`src/rtl/addsub_pkg.sv`:
```
// Shared definitions for the bit-serial adder/subtractor.
//   state_t : FSM state encoding (IDLE, SHIFT, DONE)
//   OP_ADD / OP_SUB : encodings of the op input
package addsub_pkg;

  typedef enum logic [1:0] {
    IDLE  = 2'd0,
    SHIFT = 2'd1,
    DONE  = 2'd2
  } state_t;

  localparam logic OP_ADD = 1'b0;
  localparam logic OP_SUB = 1'b1;

endpackage

```
`src/rtl/fa_cell.sv`:
```
// One-bit full adder built from gate primitives.
//   x, y : operand bits
//   cin  : carry in
//   s    : sum bit
//   cout : carry out
module fa_cell (
  input  logic x,
  input  logic y,
  input  logic cin,
  output logic s,
  output logic cout
);

  logic p, g, t;

  xor u_p  (p, x, y);
  xor u_s  (s, p, cin);
  and u_g  (g, x, y);
  and u_t  (t, p, cin);
  or  u_co (cout, g, t);

endmodule

```
`src/rtl/serial_addsub.sv`:
```
// Bit-serial adder/subtractor, one bit per cycle, LSB first.
//   clk, rst_n : clock, asynchronous active-low reset
//   start      : begin an operation (honoured only in IDLE)
//   op         : OP_ADD -> a+b+c, OP_SUB -> a-b-c
//   a, b, c    : operands and carry/borrow-in, latched on the start edge
//   busy       : high while bits are being shifted
//   done       : one-cycle pulse when sum/carry carry a fresh result
//   sum, carry : result and carry-out (borrow-out for subtract), held
module serial_addsub
  import addsub_pkg::*;
#(
  parameter int WIDTH = 4
) (
  input  logic             clk,
  input  logic             rst_n,
  input  logic             start,
  input  logic             op,
  input  logic [WIDTH-1:0] a,
  input  logic [WIDTH-1:0] b,
  input  logic             c,
  output logic             busy,
  output logic             done,
  output logic [WIDTH-1:0] sum,
  output logic             carry
);

  localparam int CW = $clog2(WIDTH);
  localparam logic [CW-1:0] LAST = CW'(WIDTH - 1);

  state_t           state;
  logic [CW-1:0]    cnt;
  logic [WIDTH-1:0] a_sr, b_sr, res_sr;
  logic             cy, op_r;
  logic             y_bit, fa_s, fa_co;

  // Subtract runs a + ~b + ~c through the same cell: b is inverted bit by
  // bit here, and ~c is folded into the initial serial carry.
  assign y_bit = b_sr[0] ^ (op_r == OP_SUB);

  fa_cell u_fa (
    .x    (a_sr[0]),
    .y    (y_bit),
    .cin  (cy),
    .s    (fa_s),
    .cout (fa_co)
  );

  always_ff @(posedge clk or negedge rst_n) begin
    if (!rst_n) begin
      state  <= IDLE;
      cnt    <= '0;
      a_sr   <= '0;
      b_sr   <= '0;
      res_sr <= '0;
      cy     <= 1'b0;
      op_r   <= OP_ADD;
      busy   <= 1'b0;
      done   <= 1'b0;
      sum    <= '0;
      carry  <= 1'b0;
    end else begin
      case (state)
        IDLE: begin
          done <= 1'b0;
          if (start) begin
            a_sr  <= a;
            b_sr  <= b;
            op_r  <= op;
            cy    <= (op == OP_SUB) ? ~c : c;
            cnt   <= '0;
            busy  <= 1'b1;
            state <= SHIFT;
          end
        end
        SHIFT: begin
          a_sr   <= a_sr >> 1;
          b_sr   <= b_sr >> 1;
          cy     <= fa_co;
          res_sr <= {fa_s, res_sr[WIDTH-1:1]};
          cnt    <= cnt + CW'(1);
          if (cnt == LAST) begin
            // Final bit: publish the result; borrow is the inverted carry.
            sum   <= {fa_s, res_sr[WIDTH-1:1]};
            carry <= fa_co ^ (op_r == OP_SUB);
            busy  <= 1'b0;
            done  <= 1'b1;
            state <= DONE;
          end
        end
        DONE: begin
          done  <= 1'b0;
          state <= IDLE;
        end
        default: begin
          busy  <= 1'b0;
          done  <= 1'b0;
          state <= IDLE;
        end
      endcase
    end
  end

endmodule

```
`config.mk`:
```
export PLATFORM = asap7
export DESIGN_NAME = serial_addsub
export DESIGN_NICKNAME = d
export VERILOG_FILES = /design/src/rtl/addsub_pkg.sv /design/src/rtl/fa_cell.sv /design/src/rtl/serial_addsub.sv
export SDC_FILE = /design/constraint.sdc
export NUM_CORES = 1
export LEC_CHECK = 0
export ABC_AREA = 1
export ABC_CLOCK_PERIOD_IN_PS = 270
export BUFFER_PORTS_ARGS = -buffer_cell BUFx2_ASAP7_75t_R
export CAP_MARGIN = 10
export CORE_ASPECT_RATIO = 1.25
export CORE_UTILIZATION = 36
export CORNER = TC
export DETAILED_ROUTE_END_ITERATION = 16
export PLACE_DENSITY = 0.52
export SYNTH_ARGS = -nofsm -noshare
export SYNTH_HDL_FRONTEND = slang
export SYNTH_SLANG_ARGS = --single-unit
export TNS_END_PERCENT = 1
```
`constraint.sdc`:
```
# times in ps, capacitances in fF
create_clock -name clk -period 270 [get_ports clk]
set_clock_uncertainty 10 [all_clocks]
set_input_delay 13.5 -clock clk [delete_from_list [all_inputs] [get_ports clk]]
set_output_delay 13.5 -clock clk [all_outputs]
set_load 2 [all_outputs]
```
# Word level (Yosys, flattened, before mapping)
# Index checks and enable logic that the tools add are counted.
# op_classes
muxes,17
n_bitwise,9
div,0
mul,0
shift,0
n_addsub,1
n_reduce_logical,7
eq_ne,5
order_cmp,0
# ops
cell,n
$pmux W4 S2,2
$mux W4,2
$pmux W2 S2,2
$reduce_and A2 Y1,4
$mux W1,6
$mux W2,3
$eq A2 B2 Y1 const B,2
$ne A2 B2 Y1 const B,2
$xor A1 B1 Y1,4
$pmux W1 S3,1
$reduce_and A3 Y1,1
$add A2 B1 Y2 const B,1
$and A1 B1 Y1,2
$eq A2 B1 Y1 const B,1
$logic_not A2 Y1,1
$not A1 Y1,2
$pmux W1 S2,1
$reduce_bool A2 Y1,1
$or A1 B1 Y1,1
# word_totals
memories,0
inputBits,13
out_inout_bits,7
elab_cells,50
regBits,25
ramBits,0
latch_bits,0
rom_bits,0

# Longest topological paths before layout
# Gate-level depths: netlist (run 1).
# depth
depth_word,5
depth_mapped,6

# Hierarchy
# Synthesis (run 1) repeated with hierarchy kept, for this count alone.
# hier_totals
hier_cells,131
hier_area_um2,20.456
# modules_own_cells
module,instances,seq_area_each_um2,area_per_inst_um2,cells_each
serial_addsub,1,9.098,20.106,128
fa_cell,1,0.000,0.350,3

# Worst setup path after synthesis (run 1)
# Ideal clock, no wire load.
# synth_timing
kind,flip-flop to flip-flop
from,register op_r
to,register sum[3]
setup_ps,26.9
slack_ps,23.6
n_path_buf,0
path_stages_with_launch,6
t_arrival_ps,209.5
period_less_slack_ps,246.4
required_ps,233.1
cell_sequence,DFFASRHQNx1 -> XOR2x2 -> FAx1 -> INVx1 -> NAND3x1 -> OAI21x1
# synth_via
elab_chain_len,3
# synth_lines
element,line,text
"start, declared",serial_addsub.sv:33,"logic cy, op_r;"
"start signal, assigned",serial_addsub.sv:68,op_r <= op;
$xor A1 B1 Y1,serial_addsub.sv:38,assign y_bit = b_sr[0] ^ (op_r == OP_SUB);
$xor A1 B1 Y1,fa_cell.sv:16,"xor u_p (p, x, y);"
$xor A1 B1 Y1,fa_cell.sv:17,"xor u_s (s, p, cin);"
"end signal, assigned",serial_addsub.sv:83,"sum <= {fa_s, res_sr[WIDTH-1:1]};"
"end, declared",serial_addsub.sv:23,"output logic [WIDTH-1:0] sum,"
# Every way passes these cells.
# A chain may end at the register's enable or synchronous reset.

# Worst setup path after layout (run 1)
# layout_timing
from,register state[1]
to,register b_sr[1]
# layout_via
elab_chain_len,3
# layout_lines
element,line,text
"start, declared",serial_addsub.sv:30,state_t state;
"start signal, assigned",serial_addsub.sv:50,state <= IDLE;
"start signal, assigned",serial_addsub.sv:72,state <= SHIFT;
"start signal, assigned",serial_addsub.sv:87,state <= DONE;
$eq A2 B1 Y1 / $logic_not A2 Y1 (equally long branches),serial_addsub.sv:62,case (state)
$reduce_bool A2 Y1 (no source line) / $ne A2 B2 Y1 (equally long branches),--,
$reduce_and A2 Y1 (no source line),--,
"end signal, assigned",serial_addsub.sv:77,b_sr <= b_sr >> 1;
"end, declared",serial_addsub.sv:32,"logic [WIDTH-1:0] a_sr, b_sr, res_sr;"
# Several ways; a longest one is shown, not always the timed one.

==> metrics.cfg, run 1 <==
[yosys]
yosysMostFrequentCell=DFFASRHQNx1
synthCells=129
yosysWarnings=1
synth.top_cells.by_area=DFFASRHQNx1 (44%), OAI21x1 (10%), NAND2x2 (6.4%)
synth_common_cells=DFFASRHQNx1 (24), INVx1 (21), OAI21x1 (18)
yosys.area.top_type=DFFASRHQNx1
avgSynthCellArea_sq_um=0.159
ys_ff_latch=24
yosysSeqAreaShare_pct=44.3
post-synth-top-area-fraction_pct=44.3
synth_area_sq_um=20.5
ys.flop_type=DFFASRHQNx1
synth.distinct_cells=26
synth_async_sr_flop_share_pct=100

[timing]
final_max_slew_viol_count=0
final.setup.tns_ps=0
worst_pin_slew_ps=110
timing.final.hold_violations=0
fin_crit_ps=256
period_share_pct=94.9
fmax_mhz=3900
rsz0062_at_grt=false
fin_ws_ps=13.7
relSlewSlack_pct=65.7
setup_violations=0

[grt]
use_m3_pct=11.1
grt_pass1_vias=1332
grt_use_m2_pct=11.2
top_usage_layer=M2
grt_first_pass_wirelength_um=603
overflow=0
gr-usage-m4_pct=0.940
track_usage_pct=5.22
grt_start_max_net_pins=25

[power]
seqPwrFrac_pct=31.4
netSwitchingPower_uw=292
p_leak_nw=17.0
power.density_nw_per_um2=24400
pwr-share-comb_pct=62.0
p_sw_share_pct=45.1
clockPowerShare_pct=6.6
ir_worst_vdd_mv=4.05
p_int_uw=356

[layout]
drive_gt1_share_pct=38.8
final_area_sq_um=26.6
area_delta_synth_final_pct=29.3
final_core_util_pct=49.0
fillCellCount=292
antenna_cells=0
nNetsFinal=217

[floorplan]
die_w_um=8.75
ios=20
rows=30
start_util_pct=37.8
dieHeight_um=10.4
core-area_sq_um=54.2
dieArea_sq_um=91.4

[routing]
wl_per_cell_um=1.34
vias_per_cell=4.85
first_pass_iters=3
drt_iter0_markers=10
num_vias=1266
drc_errors=0
wl_um=350
ant_nets=0

[cts]
cts_tree=built
clock_latency_ps=48
cts.clk_slew.worst_paths_ps=40
clock_path_buffers=2
cts.sinks=24
cts.htree.levels=1
cts-root-buf=BUFx2
cts_inserted_buffers=3

[job]
maxCapViolations=0

[placement]
place_area_sq_um=24.7
numPortBuffers=19
dp_hpwl_um=269
gp_congestion=0.508
post-place-ws_ps=6.77

[setup_path]
end_kind=flop
worstSetupPathType=reg -> reg
crit_required_ps=297
startpoint_type=flop
cp.arrival_ps=284
cp_max_fo=9

[run_status]
status=completed

[worst_hold_path]
min_path_type=in -> reg

## kinds of logic (layout without fill, tap and decap cells)
| kind of cell | Yosys count | in the layout | synth area share, % |
|---|---|---|---|
| buffers and inverters | 27 | 76 | 9.87 |
| other | 1 | 24 | 0.213 |
| AND/OR/NAND/NOR | 40 | 40 | 24.1 |
| flip-flops | 24 | 24 | 44.3 |
| XOR/XNOR | 3 | 3 | 2.34 |
| adder cells (fa/ha/maj) | 1 | 1 | 0.994 |
| AO/OA/AOI/OAI | 33 | 33 | 18.1 |
## flip-flops by register name, summed over array words and instances, names as in the netlist
name and flops:
res_sr 3, op_r 1, cy 1, state 2, cnt 2, carry 1
b_sr 4, sum 4, busy 1, a_sr 4, done 1
## routing by layer
layer  wire (um)  share of wire [%]
M4            14                4.0
M3           187                 53
M6             0                  0
M7             0                  0
M2           134                 38
M5            13                3.7
## cell usage in the layout, fill, tap and decap left out, types with 3 or more instances in the layout
cell type,instances
NAND2x2,9
BUFx2,42
AO21x1,4
NAND3x1,4
NOR2x1,4
NOR3x1,6
TIEHIx1,24
OA21x2,3
DFFASRHQNx1,24
AOI21x1,7
OR2x4,3
OAI21x1,18
BUFx3,9
NAND2x1,8
INVx1,21
## worst max-delay path: stages, from the launching register on
cell and delay [ps]:
DFFASRHQNx1 100, INVx13 23, AOI21x1 27, BUFx3 36
OR2x4 36, NAND2x2 12
## final timing paths
path / startpoint / to / slack, ps / cells after the start
worst max-delay path: state[1] / b_sr[1] / 14 / 5
worst min-delay path: a[1] / a_sr[1] / 0.7 / 6
worst max register to register: state[1] / b_sr[1] / 14 / 5
worst min register to register: sum[0] / sum[0] / 44 / 1
max in group asynchronous: rst_n / op_r / 211 / 4
min in group asynchronous: rst_n / a_sr[1] / 9 / 4
## power groups by stage
| stage | logic, mW | clock network (mW) | registers, mW |
|---|---|---|---|
| after floorplan | 0.328 | 0 | 0.200 |
| after global placement | 0.369 | 0 | 0.208 |
| after detailed placement | 0.371 | 0 | 0.208 |
| after CTS | 0.382 | 0.0440 | 0.204 |
| after global routing | 0.424 | 0.0464 | 0.206 |
| final | 0.402 | 0.0428 | 0.203 |
## what timing repair did
item | CTS | global route
resized for setup | 0 | 0
setup buffers | 0 | 2
hold endpoints to repair | 36 | 0
hold buffers | 20 | 0
endpoints found under the setup margin | 0 | 1
## through the flow
stage | instances | power [mW] | hold WS [ps]
after floorplan | 152 | 0.529 | -17.7
after global placement | 236 | 0.577 | 24.6
after detailed placement | 236 | 0.579 | 25.9
after CTS | 259 | 0.629 | 0.165
after global routing | 261 | 0.676 | 1.14
final | 261 | 0.648 | 0.724
## final cells by class
| class | instances | area, sq um | area share (%) |
|---|---|---|---|
| multi-input combinational | 77 | 9.36 | 35.3 |
| sequential | 24 | 9.10 | 34.3 |
| timing repair buffer | 49 | 3.78 | 14.2 |
| tap | 60 | 1.75 | 6.59 |
| inverter | 24 | 1.30 | 4.89 |
| tie | 24 | 1.05 | 3.95 |
| clock buffer | 3 | 0.219 | 0.824 |
Power figures use the tool's default switching activity.
==> run 2, diff against run 1 <==
Settings changed: HOLD_SLACK_MARGIN set to 12.0, PLACE_DENSITY 0.52 to 0.53.
==> run 2 against run 1 <==
Effect of this change:
- sequential cell count unchanged
- via count increased by 7.2%
- highest routed layer unchanged
- largest cell class unchanged
- setup slack improved by 2.2 ps
==> metrics.cfg, run 2 (synthesis gave the netlist of run 1 again) <==
[layout]
reg_top3=a_sr: 4 flops, b_sr: 4 flops, sum: 4 flops
mostFrequentLayoutCell=BUFx2
nNetsFinal=227  ; +4.6%
final_core_util_pct=50.4  ; +1.5 points
final_area_sq_um=27.4  ; +3.0%
instances_no_fill=272  ; +4.2%
fillCellCount=310  ; +6.2%
antenna_cells=0  ; unchanged
drive_gt1_share_pct=42.0  ; +3.2 points
area_delta_synth_final_pct=33.2
layout_common_cells=BUFx2 (56), DFFASRHQNx1 (24), TIEHIx1 (24)

[cts]
cts.htree.levels=1  ; unchanged
hold_buffers=34  ; +70%
cts_tree=built
cts_inserted_buffers=3  ; unchanged
clock_path_buffers=2  ; unchanged
cts_resized=0  ; unchanged
clock_latency_ps=52  ; +3 ps
post-cts-setup-buffers=0  ; unchanged
cts-root-buf=BUFx2
cts.sinks=24  ; unchanged
cts.clk_slew.worst_paths_ps=45  ; +5 ps

[power]
power.density_nw_per_um2=23400  ; -4.1%
ir_worst_vdd_mv=3.99  ; -1.4%
netSwitchingPower_uw=295  ; +0.95%
pwr-share-comb_pct=61.2  ; -0.8 points
p_leak_nw=17.9  ; +5.0%
p_sw_share_pct=46.1  ; +1.0 points
p_int_uw=345  ; -3.0%
clockPowerShare_pct=7.6  ; +1.0 points
seqPwrFrac_pct=31.2  ; -0.2 points

[placement]
numPortBuffers=19  ; unchanged
dp.cells=234  ; -0.85%
dp_hpwl_um=269  ; about the same
place_area_sq_um=24.6  ; -0.47%
gp_congestion=0.485  ; -4.5%

[routing]
drc_errors=0  ; unchanged
vias_per_cell=4.99  ; +2.9%
first_pass_iters=2  ; -1
wl_um=362  ; +3.4%
ant_nets=0  ; unchanged
num_vias=1357  ; +7.2%
drt_iter0_markers=18  ; +8
wl_per_cell_um=1.33  ; -0.75%

[setup_path]
worstSetupPathType=reg -> reg
cp.arrival_ps=282  ; -2 ps
r2r_cells=7  ; +2
reg2reg_from=state[1]
r2r-end=a_sr[0]
startpoint_type=flop
crit_required_ps=298  ; about the same
rrSetupSlack_ps=16  ; +2 ps
end_kind=flop
cp_max_fo=12  ; +3
crit_end=a_sr[0]
startpoint=state[1]

[timing]
period_share_pct=94.1  ; -0.83 points
setup_violations=0  ; unchanged
fin_crit_ps=254  ; -2.24 ps
final.setup.tns_ps=0  ; unchanged
rsz0062_at_grt=false
worst_pin_slew_ps=107  ; -2.82 ps
timing.final.hold_violations=0  ; unchanged
holdWs_ps=13.2  ; +12.5 ps
final_max_slew_viol_count=0  ; unchanged
fmax_mhz=3940  ; +0.88%
relSlewSlack_pct=66.6  ; +0.88 points

[run_status]
status=completed

[grt]
overflow=0  ; unchanged
grt_pass1_vias=1439  ; +8.0%
grt_first_pass_wirelength_um=640  ; +6.1%
track_usage_pct=5.45  ; +0.22 points
grt_start_max_net_pins=25  ; unchanged

[floorplan]
rows=30  ; unchanged
die_w_um=8.75  ; unchanged
dieArea_sq_um=91.4  ; unchanged
start_util_pct=37.8  ; unchanged
core-area_sq_um=54.2  ; unchanged
dieHeight_um=10.4  ; unchanged
ios=20  ; unchanged

[worst_hold_path]
min_path_type=in -> reg

[job]
maxCapViolations=0  ; unchanged

==> run 2: cell count changes in the layout (fill, tap and decap cells not counted), sizes merged <==
cell / before / now
BUF: 52 / 62
INV: 24 / 25
==> run 2: layer usage <==
layer / track usage, % / up-vias / wire, um
M6: 0 / 0 / 0
M7: 0 / - / 0
M3: 11.5 / 41 / 189
M4: 1.12 / 16 / 13
M1: - / 543 / -
M5: 2.27 / 0 / 16
M2: 11.6 / 757 / 142
==> run 2: layout make-up <==
type | instances | area [sq um] | share of cell area [%]
clock buffer | 3 | 0.219 | 0.800
clock inverter | 1 | 0.0729 | 0.267
inverter | 24 | 1.30 | 4.74
multi-input combinational | 77 | 9.36 | 34.2
sequential | 24 | 9.10 | 33.3
tap | 60 | 1.75 | 6.40
tie | 24 | 1.05 | 3.84
timing repair buffer | 59 | 4.51 | 16.5
==> run 2: critical path, stage by stage (launching register included) <==
cell,delay (ps)
DFFASRHQNx1,66
BUFx6f,32
INVx13,14
AOI21x1,32
BUFx6f,34
OAI21x1,19
NAND2x2,12
BUFx2,18
==> run 2: stage by stage <==
step	power [mW]	setup slack [ps]
after floorplan	0.529	23.6
after global placement	0.573	26.2
after detailed placement	0.577	17.6
after CTS	0.644	14.8
after global routing	0.666	6.27
final	0.640	15.9
==> run 2: power by group through the flow <==
| stage | Combinational [mW] | Sequential [mW] | Clock [mW] |
|---|---|---|---|
| 5_1_grt | 0.412 | 0.203 | 0.0516 |
| 2_1_floorplan | 0.328 | 0.200 | 0 |
| 4_1_cts | 0.395 | 0.200 | 0.0490 |
| 6_report | 0.392 | 0.200 | 0.0485 |
| 3_3_place_gp | 0.370 | 0.203 | 0 |
| 3_5_place_dp | 0.373 | 0.204 | 0 |
==> run 2: worst min-delay path by stage <==
stage | to | start | cells after the start | slack, ps
after floorplan | a_sr[0] | rst_n | 0 | -18
after global placement | b_sr[2] | rst_n | 1 | 25
after detailed placement | a_sr[2] | rst_n | 1 | 25
after CTS | b_sr[2] | b[2] | 7 | 12
after global routing | b_sr[2] | b[2] | 7 | 12
final | b_sr[2] | b[2] | 7 | 13
==> run 3, diff against run 2 <==
Settings changed: ABC_AREA 1 to not set, CORE_MARGIN set to 1.2, CORE_UTILIZATION 36 to 53, PLACE_DENSITY 0.53 to 0.73.
==> run 3 against run 2 <==
Effect of this change:
- power down 22%
- critical path depth down 3
- first-iteration DRC count up 100%
- register-to-register slack better by 6 ps
- non-clock buffer count down 18
- hold slack better by 4.2 ps
- synthesized cell count down 5.4%
- combinational power down 33%
- maximum frequency up 2.5%
- cell count down 16%
- clock power down 15%
- critical path type unchanged
==> metrics.cfg, run 3 <==
[run_status]
status=completed

[setup_path]
cp_cell_sequence=XOR2x2 -> FAx1 -> NAND2x1 -> OA21x2
cp.arrival_ps=274  ; -8 ps
startpoint_type=flop
cp_slowest_cell=DFFASRHQNx1
end_kind=flop
crit_required_ps=296  ; -2 ps
worstSetupPathType=reg -> reg
cp_max_fo=3  ; -9
cp_slowest_stage_delay_ps=79  ; +13 ps

[layout]
mostFrequentLayoutCell=BUFx2
seqCellArea_sq_um=9.10  ; unchanged
antenna_cells=0  ; unchanged
fillCellCount=179  ; -42%
multi_input_area_sq_um=7.07  ; -24%
final_core_util_pct=71.6  ; +21 points
drive_gt1_share_pct=37.2  ; -4.8 points
area_delta_synth_final_pct=26.2
layout_common_cells=BUFx2 (41), DFFASRHQNx1 (24), TIEHIx1 (24)
reg_top3=a_sr: 4 flops, b_sr: 4 flops, sum: 4 flops
nNetsFinal=199  ; -12%

[yosys]
synth.top_cells.by_area=DFFASRHQNx1 (50%), OA21x2 (7.9%), AND3x1 (6.3%)
synth_area_sq_um=18.1  ; -12%
avgSynthCellArea_sq_um=0.148  ; -6.9%
yosys.area.top_type=DFFASRHQNx1
yosysMostFrequentCell=DFFASRHQNx1
synth_async_sr_flop_share_pct=100  ; unchanged
synthCells=122  ; -5.4%
ys_ff_latch=24  ; unchanged
synth_common_cells=DFFASRHQNx1 (24), INVx1 (20), OA21x2 (14)
yosysWarnings=1  ; unchanged
post-synth-top-area-fraction_pct=50.3  ; +6.0 points
ys.flop_type=DFFASRHQNx1
yosysSeqAreaShare_pct=50.3  ; +6.0 points
synth.distinct_cells=23  ; -12%

[routing]
vias_per_cell=5.39  ; +8.0%
num_vias=1234  ; -9.1%
drt_iter0_markers=36  ; +18
first_pass_iters=2  ; unchanged
drc_errors=0  ; unchanged
wl_um=305  ; -16%
wl_per_cell_um=1.33  ; about the same
ant_nets=0  ; unchanged

[timing]
fin_crit_ps=248  ; -6.21 ps
worst_pin_slew_ps=105  ; -2.04 ps
setup_violations=0  ; unchanged
rsz0062_at_grt=false
relSlewSlack_pct=67.2  ; +0.64 points
final.setup.tns_ps=0  ; unchanged
fmax_mhz=4030  ; +2.5%
final_max_slew_viol_count=0  ; unchanged
timing.final.hold_violations=0  ; unchanged
holdWs_ps=17.4  ; +4.22 ps
period_share_pct=91.8  ; -2.3 points
fin_ws_ps=22.1  ; +6.21 ps

[cts]
cts_inserted_buffers=3  ; unchanged
cts.clk_slew.worst_paths_ps=37  ; -8 ps
clock_path_buffers=2  ; unchanged
post-cts-setup-buffers=0  ; unchanged
cts.sinks=24  ; unchanged
clock_latency_ps=48  ; -4 ps
cts_resized=0  ; unchanged
cts.htree.levels=1  ; unchanged
cts-root-buf=BUFx2
hold_buffers=19  ; -44%
cts_tree=built

[floorplan]
rows=23  ; -23%
start_util_pct=56.8  ; +19 points
dieArea_sq_um=68.1  ; -26%
ios=20  ; unchanged
die_w_um=7.62  ; -13%
dieHeight_um=8.93  ; -14%
core-area_sq_um=31.9  ; -41%

[grt]
grt_pass1_vias=1291  ; -10%
overflow=0  ; unchanged
grt_first_pass_wirelength_um=541  ; -15%
grt_start_max_net_pins=25  ; unchanged
track_usage_pct=5.89  ; +0.45 points

[job]
maxCapViolations=0  ; unchanged

[power]
clockPowerShare_pct=8.2  ; +0.6 points
ir_worst_vdd_mv=12.0  ; +200%
netSwitchingPower_uw=190  ; -36%
p_sw_share_pct=37.8  ; -8.3 points
seqPwrFrac_pct=39.8  ; +8.6 points
pwr-share-comb_pct=52.0  ; -9.2 points
power.density_nw_per_um2=22000  ; -6.1%
p_int_uw=312  ; -9.6%
p_leak_nw=14.3  ; -20%

[worst_hold_path]
min_path_type=in -> reg

[placement]
dp_hpwl_um=218  ; -19%
gp_congestion=0.462  ; -4.8%
numPortBuffers=19  ; unchanged
post-place-ws_ps=23.4  ; +5.78 ps

run 3: cell count changes after synthesis, sizes merged, moves of 6 or more:
| cell | before | now |
|---|---|---|
| AND3 | 1 | 13 |
| AO21 | 4 | 10 |
| AO22 | 0 | 7 |
| NAND2 | 17 | 6 |
| NOR3 | 6 | 0 |
| OA21 | 3 | 14 |
| OAI21 | 18 | 0 |
run 3: metal layers:
| metal | routed length [um] | vias up | GRT usage [%] |
|---|---|---|---|
| M1 | - | 491 | - |
| M4 | 19 | 9 | 1.51 |
| M2 | 111 | 690 | 12.5 |
| M3 | 167 | 44 | 13.0 |
| M7 | 0 | - | 0 |
| M6 | 0 | 0 | 0 |
| M5 | 6 | 0 | 1.49 |
run 3: logic make-up after synthesis:
family,after synthesis,share of synthesized area [%]
other cells,1,0.242
fa+ha+maj,1,1.13
buf+inv,28,10.3
compound gates,35,20.8
xor+xnor,3,2.66
flops,24,50.3
simple gates,30,14.5
run 3: metrics by stage:
step | power [mW] | std cells | cell area [sq um]
after floorplan | 0.432 | 145 | 19.1
after global placement | 0.453 | 207 | 21.2
after detailed placement | 0.457 | 207 | 21.2
after CTS | 0.503 | 229 | 22.8
after global routing | 0.524 | 229 | 22.8
final | 0.501 | 229 | 22.8
run 3: cell type report:
| type | count | share of cell area (%) |
|---|---|---|
| clock buffer | 3 | 0.958 |
| inverter | 22 | 4.41 |
| multi-input combinational | 69 | 31.0 |
| sequential | 24 | 39.9 |
| tap | 46 | 5.88 |
| tie | 24 | 4.60 |
| timing repair buffer | 41 | 13.3 |
run 3: critical path: cells and delay by family (launching register included):
kind	cells	cell delay (ps)
AO/OA/AOI/OAI	1	24
XOR/XNOR	1	44
adder cells (fa/ha/maj)	1	56
flip-flops	1	79
AND/OR/NAND/NOR	1	23
run 3: final timing paths:
check                           from        end  slack, ps  cells after the start
hold reg to reg            res_sr[1]  res_sr[1]         49                      1
hold / removal                     c         cy         17                      4
setup reg to reg                op_r     sum[3]         22                      4
max in group asynchronous      rst_n    b_sr[0]        193                      5
min in group asynchronous      rst_n     sum[1]         27                      5
setup / recovery                op_r     sum[3]         22                      4
run 3: power by group through the flow:
stage	Combinational, mW	Clock (mW)	Sequential, mW
2_1_floorplan	0.236	0	0.197
3_3_place_gp	0.250	0	0.202
3_5_place_dp	0.254	0	0.204
4_1_cts	0.262	0.0417	0.200
5_1_grt	0.277	0.0436	0.203
6_report	0.261	0.0411	0.199
